$ cat src/rtl/adc_serial_sampler.sv
// Serial ADC front end: runs CONVST/SCK/DIN/DOUT frames for an LTC2308-style part
// and averages 2^AVG_LOG2 12-bit conversions into one single-cycle-valid code.
`timescale 1ns/1ps
module adc_serial_sampler #(
  parameter int CLK_DIV     = 2,
  parameter int CONV_CYCLES = 80,
  parameter int AVG_LOG2    = 2
) (
  input  logic        clk,
  input  logic        reset,
  input  logic        enable,
  input  logic [2:0]  channel,
  input  logic        adc_dout,
  output logic        adc_convst,
  output logic        adc_sck,
  output logic        adc_din,
  output logic [11:0] sample,
  output logic        sample_valid,
  output logic        busy
);

  localparam int AW   = 12 + AVG_LOG2;
  localparam int NFRM = 1 << AVG_LOG2;

  localparam logic [15:0] HALF  = 16'(CLK_DIV - 1);
  localparam logic [15:0] LAST  = 16'(2 * CLK_DIV - 1);
  localparam logic [15:0] WLAST = 16'(CONV_CYCLES - 1);
  localparam logic [4:0]  FLAST = 5'(NFRM);

  typedef enum logic [2:0] {
    IDLE,
    CONV,
    WAIT,
    SHIFT,
    ACC,
    OUT
  } state_t;

  state_t         state;
  logic [15:0]    cnt;
  logic [3:0]     bcnt;
  logic [11:0]    shreg;
  logic [11:0]    din_sh;
  logic [AW-1:0]  acc;
  logic [4:0]     frm_cnt;
  logic [2:0]     ch_q;
  logic [2:0]     cfg_ch;
  logic           cfg_valid;
  logic           dummy;

  logic [11:0]    cfg_word;
  logic [AW-1:0]  acc_sum;
  logic [4:0]     frm_nxt;

  // Config word: single-ended, channel bits, unipolar, no sleep
  assign cfg_word = {1'b1, ch_q[0], ch_q[2], ch_q[1], 1'b1, 7'b0};
  assign acc_sum  = acc + AW'(shreg);
  assign frm_nxt  = frm_cnt + 5'd1;

  always_ff @(posedge clk or posedge reset) begin
    if (reset) begin
      state        <= IDLE;
      cnt          <= '0;
      bcnt         <= '0;
      shreg        <= '0;
      din_sh       <= '0;
      acc          <= '0;
      frm_cnt      <= '0;
      ch_q         <= '0;
      cfg_ch       <= '0;
      cfg_valid    <= 1'b0;
      dummy        <= 1'b0;
      adc_convst   <= 1'b0;
      adc_sck      <= 1'b0;
      adc_din      <= 1'b0;
      sample       <= '0;
      sample_valid <= 1'b0;
      busy         <= 1'b0;
    end else begin
      unique case (state)
        IDLE: begin
          if (enable) begin
            ch_q       <= channel;
            dummy      <= !cfg_valid || (channel != cfg_ch);
            cnt        <= '0;
            adc_convst <= 1'b1;
            busy       <= 1'b1;
            state      <= CONV;
          end
        end
        CONV: begin
          if (cnt == 16'd1) begin
            cnt        <= '0;
            adc_convst <= 1'b0;
            state      <= WAIT;
          end else begin
            cnt <= cnt + 16'd1;
          end
        end
        WAIT: begin
          if (cnt == WLAST) begin
            cnt     <= '0;
            bcnt    <= '0;
            adc_sck <= 1'b1;
            shreg   <= {shreg[10:0], adc_dout};
            adc_din <= cfg_word[11];
            din_sh  <= {cfg_word[10:0], 1'b0};
            state   <= SHIFT;
          end else begin
            cnt <= cnt + 16'd1;
          end
        end
        SHIFT: begin
          if (cnt == HALF) begin
            cnt     <= cnt + 16'd1;
            adc_sck <= 1'b0;
            adc_din <= din_sh[11];
            din_sh  <= {din_sh[10:0], 1'b0};
          end else if (cnt == LAST) begin
            cnt <= '0;
            if (bcnt == 4'd11) begin
              state <= ACC;
            end else begin
              bcnt    <= bcnt + 4'd1;
              adc_sck <= 1'b1;
              shreg   <= {shreg[10:0], adc_dout};
            end
          end else begin
            cnt <= cnt + 16'd1;
          end
        end
        ACC: begin
          cnt <= '0;
          if (dummy) begin
            dummy      <= 1'b0;
            cfg_valid  <= 1'b1;
            cfg_ch     <= ch_q;
            adc_convst <= 1'b1;
            state      <= CONV;
          end else if (frm_nxt == FLAST) begin
            sample       <= 12'(acc_sum >> AVG_LOG2);
            sample_valid <= 1'b1;
            state        <= OUT;
          end else begin
            acc        <= acc_sum;
            frm_cnt    <= frm_nxt;
            adc_convst <= 1'b1;
            state      <= CONV;
          end
        end
        OUT: begin
          acc          <= '0;
          frm_cnt      <= '0;
          sample_valid <= 1'b0;
          busy         <= 1'b0;
          state        <= IDLE;
        end
        default: state <= IDLE;
      endcase
    end
  end

endmodule

$ cat config.mk
export PLATFORM = ihp-sg13g2
export DESIGN_NAME = adc_serial_sampler
export DESIGN_NICKNAME = d
export VERILOG_FILES = /design/src/rtl/adc_serial_sampler.sv
export SDC_FILE = /design/constraint.sdc
export NUM_CORES = 1
export LEC_CHECK = 0
export ABC_AREA = 1
export ABC_CLOCK_PERIOD_IN_PS = 3000
export BUFFER_PORTS_ARGS = -buffer_cell sg13g2_buf_2
export CORE_MARGIN = 20
export CORE_UTILIZATION = 65
export CTS_CLUSTER_SIZE = 8
export DETAILED_ROUTE_END_ITERATION = 7
export PLACE_DENSITY_LB_ADDON = 0.12
export SETUP_SLACK_MARGIN = 0.1
export SYNTH_ARGS = -nofsm -noshare
export SYNTH_HDL_FRONTEND = slang
export SYNTH_SLANG_ARGS = --single-unit
$ cat constraint.sdc
create_clock -name clk -period 3 [get_ports clk]
set_clock_uncertainty 0.15 [all_clocks]
set_input_delay 0.3 -clock clk [delete_from_list [all_inputs] [get_ports clk]]
set_output_delay 0.3 -clock clk [all_outputs]
set_load 0.005 [all_outputs]
==> results of run 1 <==
power by group:
| part | internal, W | switching, W |
|---|---|---|
| combinational | 0.00000709 | 0.0000164 |
| sequential | 0.00147 | 0 |
| clock | 0.000415 | 0.000287 |
| total | 0.00189 | 0.000303 |
through the flow:
step,utilization,setup slack [ns]
2_1_floorplan,-,0.904
3_3_place_gp,0.711,1.22
3_5_place_dp,0.711,1.12
4_1_cts,0.757,1.11
5_1_grt,0.758,0.896
6_report,0.758,1.10
flip-flops by register name, summed over array words and instances, names as in the netlist, 3 cells and up:
signal,flops
acc,14
bcnt,4
cfg_ch,3
ch_q,3
cnt,16
din_sh,4
frm_cnt,5
sample,12
shreg,12
state,3
cells by family after synthesis:
family | after synthesis | synth area share
xor+xnor | 23 | 0.0441
buf+inv | 83 | 0.0704
simple gates | 191 | 0.218
flops | 83 | 0.537
mux | 9 | 0.0220
compound gates | 90 | 0.109
final cells by class:
cell class,instances,area share
inverters,73,0.0482
clock buffers,17,0.0471
multi-input cells,313,0.358
flip-flops and latches,83,0.489
clock inverters,13,0.00851
repair buffers,47,0.0493
cell usage after synthesis, drive strengths merged, types with 3 or more instances:
library cell | instances | area (um2)
a21oi | 39 | 354
buf | 10 | 132
dfrbpq | 83 | 4070
inv | 73 | 401
mux2 | 9 | 167
nand2 | 79 | 653
nand2b | 3 | 27.2
nand3 | 11 | 99.8
nand4 | 3 | 32.7
nor2 | 61 | 475
nor2b | 3 | 27.2
nor3 | 18 | 171
nor4 | 7 | 98.0
o21ai | 48 | 435
xnor2 | 13 | 189
xor2 | 10 | 145
final timing paths:
path                                   startpoint                endpoint  slack (ns)  depth (start not counted)
max in group asynchronous                   reset      cnt[2]$_DFFE_PP0P_        1.84                          5
min in group asynchronous                   reset      acc[0]$_DFFE_PP0P_        0.08                          2
setup / recovery               cnt[1]$_DFFE_PP0P_    shreg[1]$_DFFE_PP0P_        1.10                         11
hold reg to reg            din_sh[11]$_DFFE_PP0P_  din_sh[11]$_DFFE_PP0P_        0.14                          2
setup reg to reg               cnt[1]$_DFFE_PP0P_    shreg[1]$_DFFE_PP0P_        1.10                         11
hold / removal                         channel[2]     ch_q[2]$_DFFE_PP0P_        0.02                          3
routing by layer:
layer / part of all wire / routed length, um / vias up
Metal5: 0.00094 / 11 / -
Metal4: 0.024 / 277 / 4
Metal3: 0.45 / 5250 / 66
Metal2: 0.53 / 6130 / 1445
Metal1: - / - / 1729
layout by cell type, fill, tap and decap left out, drive strengths merged:
| master | instances |
|---|---|
| a21o | 2 |
| a21oi | 39 |
| a221oi | 1 |
| and2 | 2 |
| and3 | 1 |
| buf | 61 |
| dfrbpq | 83 |
| dlygate4sd3 | 3 |
| inv | 86 |
| mux2 | 9 |
| nand2 | 79 |
| nand2b | 3 |
| nand3 | 11 |
| nand3b | 1 |
| nand4 | 3 |
| nor2 | 61 |
| nor2b | 3 |
| nor3 | 18 |
| nor4 | 7 |
| o21ai | 48 |
| or2 | 1 |
| or3 | 1 |
| xnor2 | 13 |
| xor2 | 10 |
critical path: cells and delay by family, from the launching register on:
family          cells  cell delay, ns
mux                 1            0.22
simple gates        7            0.82
compound gates      1            0.12
flops               1            0.21
buf+inv             2            0.27
repair_timing:
item,CTS,global route
setup buffers,0,0
endpoints found under the hold margin,2,1
hold buffers,2,1
resized for setup,0,0
==> metrics.log, run 1 <==
INFO  metric critical_path_class = flip-flop to flip-flop
INFO  metric antenna_found_initial = 0
INFO  metric via_per_inst = 5.94
INFO  metric synth.lib_cells_used.distinct = 32
INFO  metric cts_inserted_buffers = 17
INFO  metric critical_path.startpoint_type = flip-flop
INFO  metric drt_drc_violations_left = 0
INFO  metric period_share = 0.632
INFO  metric finalInstanceArea = 8320 um2
INFO  metric die_w = 148 um
INFO  metric route.antenna.remaining_nets = 0
INFO  metric dpl.hpwl = 8880 um
INFO  metric ys_seq_area_frac = 0.537
INFO  metric initial_core_util = 0.691
INFO  metric clock_latency_reported_for_the_late_side_of_the_worst_skew_pair = 0.34 ns
INFO  metric grt_usage = 0.0779
INFO  metric report.power.total = 0.00219 W
INFO  metric timing_hold_violations_final = 0
INFO  metric end_kind = flip-flop
INFO  metric worst_case_vdd_ir_drop = 3240 uV
INFO  metric final_max_slew_viol_count = 0
INFO  metric synthCells = 479
INFO  metric chain_of_cells_forming_the_critical_path = nand2_1 > nor2_2 > inv_1 > nor2_1 > nand4_1 > nand2_1 > and3_1 > o21ai_1 > nor2_2 > buf_1 > mux2_2
INFO  metric grtUsagemetal4 = 0.00106
INFO  metric cts_tree = done
INFO  metric area.growth.synth_to_final = 9.77%
INFO  metric total_number_of_placement_rows = 27
INFO  metric failed_checks = max-fanout violations
INFO  metric gp_congestion = 0.477
INFO  metric synth-main-ff-cell = sg13g2_dfrbpq_1
INFO  metric fin_cells = 546
INFO  metric fin_crit = 1.90 ns
INFO  metric n_diodes = 0
INFO  metric core_area = 11,000 um2
INFO  metric grt_use_metal2 = 0.194
INFO  metric synth_fp_nets = 486
INFO  metric drt-wirelength-per-cell = 21.4 um
INFO  metric post_route_hold_slack = 0.0223 ns
INFO  metric ys.warnings.count = 1
INFO  metric grt_max_degree = 17
INFO  metric drt-pass1-iter-count = 4
INFO  metric drv_fanout = 1
INFO  metric pwr_per_cell_area = 264 nW/um2
INFO  metric global_route.peak_usage_layer = Metal2
INFO  metric class_of_the_worst_hold_path = input port to flip-flop
INFO  metric dr_total_vias = 3,244
INFO  metric fin_nets = 542
INFO  metric detailed_place.area = 7810 um2
INFO  metric drt_iter0_markers = 221
INFO  metric syn_area_per_cell = 15.8 um2
INFO  metric timing.critical_path.fanout_max = 8
INFO  metric critical_path_arrival = 1.97 ns
INFO  metric global_route.usage.metal3 = 0.125
INFO  metric postSynthRegisterBits = 83
INFO  metric final-seq-area = 4070 um2
INFO  metric clock_tree.htree_level_count = 4
INFO  metric grt_pass1_wl = 19,600 um
INFO  metric multi_input_comb_area = 2980 um2
INFO  metric final_setup_violation_count = 0
INFO  metric root_buffer = sg13g2_buf_4
INFO  metric io_pins = 24
INFO  metric maxCapViolations = 0
INFO  metric clk_transition_reported_paths = 0.03 ns
INFO  metric grt_setup_unrepaired = false
INFO  metric placed_instances = 513
INFO  metric slew-limit-headroom = 0.830
INFO  metric required = 3.07 ns
INFO  metric status = finished with violations
INFO  metric power.static_leakage = 216 nW
INFO  metric syn-cell-area = 7580 um2
INFO  metric fin_setup_tns = 0 ns
INFO  metric port_buffers = 23
INFO  metric worstMarginPinSlew = 0.427 ns
INFO  metric numClockSinks = 83
INFO  metric final_layout_size_suffix_gt1_frac = 0.143
INFO  metric globalRoute.totalOverflow = 0
INFO  metric critPathSlowestCell = sg13g2_buf_1
INFO  metric postRouteWirelength = 11,700 um
INFO  metric tap-cell-count = 0
INFO  metric max-clock-path-buffers = 2
INFO  metric die_height = 148 um
INFO  metric fmax = 0.528 GHz
INFO  metric floorplan.die_area = 21,900 um2
INFO  metric max_stage_delay = 0.22 ns
INFO  metric grt_pass1_vias = 3,348
INFO  metric n_fill_cell = 467
Note: power is estimated with default switching activity, not from simulation.
==> run 2, diff against run 1 <==
- ABC_CLOCK_PERIOD_IN_PS: 3000 -> 1900
- CORE_UTILIZATION: 65 -> 60
- clock period: 3 -> 1.9 ns (I/O delays scaled with it)
==> metrics.log, run 2 (synthesis gave the netlist of run 1 again) <==
INFO  metric fin_crit = 1.70 ns (-0.192 ns)
INFO  metric setup_slack = 0.196 ns (-0.908 ns)
INFO  metric drt-pass1-iter-count = 4 (unchanged)
INFO  metric critPathSlowestCell = sg13g2_dfrbpq_2
INFO  metric n_fill_cell = 559 (+20%)
INFO  metric netsw = 0.000491 W (+62%)
INFO  metric critical_path_arrival = 1.77 ns (-0.20 ns)
INFO  metric grt_pass1_vias = 3,278 (-2.1%)
INFO  metric n_diodes = 0 (unchanged)
INFO  metric slew-limit-headroom = 0.848 (+0.0181)
INFO  metric timing_endpoint_of_the_critical_path = sample[11]$_DFFE_PP0P_
INFO  metric required = 1.97 ns (-1.10 ns)
INFO  metric p_clk_frac = 0.322 (+0.002)
INFO  metric gp_congestion = 0.505 (+5.7%)
INFO  metric io_pins = 24 (unchanged)
INFO  metric report.power.total = 0.00348 W (+59%)
INFO  metric largest_reg_flops = 16 (unchanged)
INFO  metric r2r_start = shreg[0]$_DFFE_PP0P_
INFO  metric fin_nets = 574 (+5.9%)
INFO  metric layout_commonest_cell = sg13g2_inv_1
INFO  metric clock_latency_reported_for_the_late_side_of_the_worst_skew_pair = 0.33 ns (about the same)
INFO  metric root_buffer = sg13g2_buf_4
INFO  metric core_area = 12,300 um2 (+12%)
INFO  metric fin_setup_tns = 0 ns (unchanged)
INFO  metric critical_path.startpoint_type = flip-flop
INFO  metric postRouteWirelength = 11,900 um (+1.9%)
INFO  metric maxCapViolations = 0 (unchanged)
INFO  metric clk_transition_reported_paths = 0.04 ns (about the same)
INFO  metric area.growth.synth_to_final = 14.3%
INFO  metric worst_path_most_repeated_cell = sg13g2_nand2_2
INFO  metric dp_worst_setup_slack = 0.0917 ns (-1.03 ns)
INFO  metric fmax = 0.587 GHz (+11%)
INFO  metric largest_registers = cnt: 16 flops, acc: 14 flops
INFO  metric grt_usage = 0.0711 (-0.00674)
INFO  metric grt_pass1_wl = 19,400 um (-1.1%)
INFO  metric floorplan.die_area = 23,200 um2 (+6.0%)
INFO  metric drt_iter0_markers = 140 (-37%)
INFO  metric numClockSinks = 83 (unchanged)
INFO  metric highest_count_cells_in_the_layout_ignoring_fill_and_taps = sg13g2_inv_1, sg13g2_dfrbpq_1, sg13g2_nand2_1, sg13g2_nor2_1, sg13g2_o21ai_1
INFO  metric worstReg2RegEnd = sample[11]$_DFFE_PP0P_
INFO  metric timing.critical_path.fanout_max = 3 (-5)
INFO  metric pwr_per_cell_area = 402 nW/um2 (+52%)
INFO  metric max-clock-path-buffers = 2 (unchanged)
INFO  metric drt_drc_violations_left = 0 (unchanged)
INFO  metric critical_path_class = flip-flop to flip-flop
INFO  metric grt_setup_unrepaired = true
INFO  metric final_setup_violation_count = 0 (unchanged)
INFO  metric drt-wirelength-per-cell = 20.6 um (-3.8%)
INFO  metric die_height = 152 um (+3.0%)
INFO  metric worst_case_vdd_ir_drop = 9610 uV (+200%)
INFO  metric drv_fanout = 1 (unchanged)
INFO  metric cts_inserted_buffers = 17 (unchanged)
INFO  metric worstMarginPinSlew = 0.382 ns (-0.0453 ns)
INFO  metric clock_tree.htree_level_count = 4 (unchanged)
INFO  metric dr_total_vias = 3,374 (+4.0%)
INFO  metric max_stage_delay = 0.20 ns (-0.02 ns)
INFO  metric power.switching_fraction = 0.141 (+0.00281)
INFO  metric power.static_leakage = 280 nW (+29%)
INFO  metric tap-cell-count = 0 (unchanged)
INFO  metric chain_of_cells_forming_the_critical_path = nand2_2 > o21ai_1 > nand2_2 > nand2_2 > nand2_2 > nand2_2 > nand2_2 > nand2_2 > nand3_1 > nand2_2 > nand2_2 > nand2_2 > nand2_2 > nand2_2 > nand2_2 > nand2_2 > nand3_1 > nand2_2 > nand2_2 > nand2_2
INFO  metric cell_internal_pwr = 0.00299 W (+58%)
INFO  metric pwr-share-seq = 0.666 (-0.003)
INFO  metric total_number_of_placement_rows = 29 (+7.4%)
INFO  metric antenna_found_initial = 0 (unchanged)
INFO  metric period_share = 0.897 (+0.265)
INFO  metric cts_tree = done
INFO  metric final_max_slew_viol_count = 0 (unchanged)
INFO  metric initial_core_util = 0.618 (-0.0725)
INFO  metric timing.reg2reg.setup_slack = 0.20 ns (-0.91 ns)
INFO  metric timing_hold_violations_final = 0 (unchanged)
INFO  metric dpl.hpwl = 8900 um (+0.17%)
INFO  metric comb_power_share = 0.012 (about the same)
INFO  metric top_register = cnt
INFO  metric end_kind = flip-flop
INFO  metric startpoint = shreg[0]$_DFFE_PP0P_
INFO  metric failed_checks = max-fanout violations
INFO  metric grt_max_degree = 17 (unchanged)
INFO  metric final_layout_size_suffix_gt1_frac = 0.173 (+0.0302)
INFO  metric port_buffers = 23 (unchanged)
INFO  metric via_per_inst = 5.84 (-1.8%)
INFO  metric rr_worst_depth = 20 (+9)
INFO  metric route.antenna.remaining_nets = 0 (unchanged)
INFO  metric die_w = 152 um (+3.0%)
INFO  metric globalRoute.totalOverflow = 0 (unchanged)
INFO  metric class_of_the_worst_hold_path = input port to flip-flop
INFO  metric status = finished with violations
==> run 2: cell count changes in the layout (fill, tap and decap cells not counted), sizes merged <==
cell         previous run  this run
dlygate4sd3             3         5
buf                    61        91
==> run 2: what timing repair did <==
item / CTS / global route
hold buffers: 5 / 0
setup endpoints to repair: 4 / 28
resized for setup: 0 / 19
hold endpoints to repair: 8 / 0
setup buffers: 1 / 17
pin swaps: 1 / 12
==> run 2: cell type report <==
type | instances | area [um2] | area share
sequential | 83 | 4080 | 0.471
multi-input combinational | 313 | 3030 | 0.350
timing repair buffer | 79 | 686 | 0.0792
inverter | 73 | 403 | 0.0465
clock buffer | 17 | 392 | 0.0453
clock inverter | 13 | 70.8 | 0.00817
==> run 2: how the worst min path moves through the flow <==
stage	startpoint	end	depth (start not counted)
detailed placement	din_sh[11]$_DFFE_PP0P_	din_sh[11]$_DFFE_PP0P_	2
finish	enable	busy$_DFFE_PP0P_	3
global route	enable	busy$_DFFE_PP0P_	3
global placement	acc[0]$_DFFE_PP0P_	acc[0]$_DFFE_PP0P_	2
floorplan	cnt[15]$_DFFE_PP0P_	cnt[15]$_DFFE_PP0P_	1
CTS	enable	busy$_DFFE_PP0P_	3
==> run 2: metal layers <==
| metal | routed length (um) | global-route usage |
|---|---|---|
| Metal4 | 253 | 0.000197 |
| Metal2 | 6670 | 0.189 |
| Metal3 | 4960 | 0.106 |
| Metal5 | 0 | 0 |
==> run 2: critical path, delay by kind of cell (launching register included) <==
family | cells | cell delay [ns]
simple gates | 19 | 1.10
flops | 1 | 0.20
compound gates | 1 | 0.15
==> run 2: through the flow <==
stage	hold slack (ns)	utilization	area, um2	std cells
CTS	0.0497	0.691	8470	561
detailed placement	0.134	0.646	7910	525
finish	0.0498	0.706	8660	578
floorplan	0.112	-	7580	479
global route	0.0577	0.706	8660	578
global placement	0.130	0.646	7910	525
==> run 2: power groups by stage <==
stage | combinational [W] | sequential, W | clock, W
6_report | 0.0000425 | 0.00232 | 0.00112
5_1_grt | 0.0000468 | 0.00231 | 0.00122
4_1_cts | 0.0000434 | 0.00232 | 0.00115
3_5_place_dp | 0.0000371 | 0.00234 | 0
3_3_place_gp | 0.0000366 | 0.00234 | 0
2_1_floorplan | 0.0000176 | 0.00234 | 0
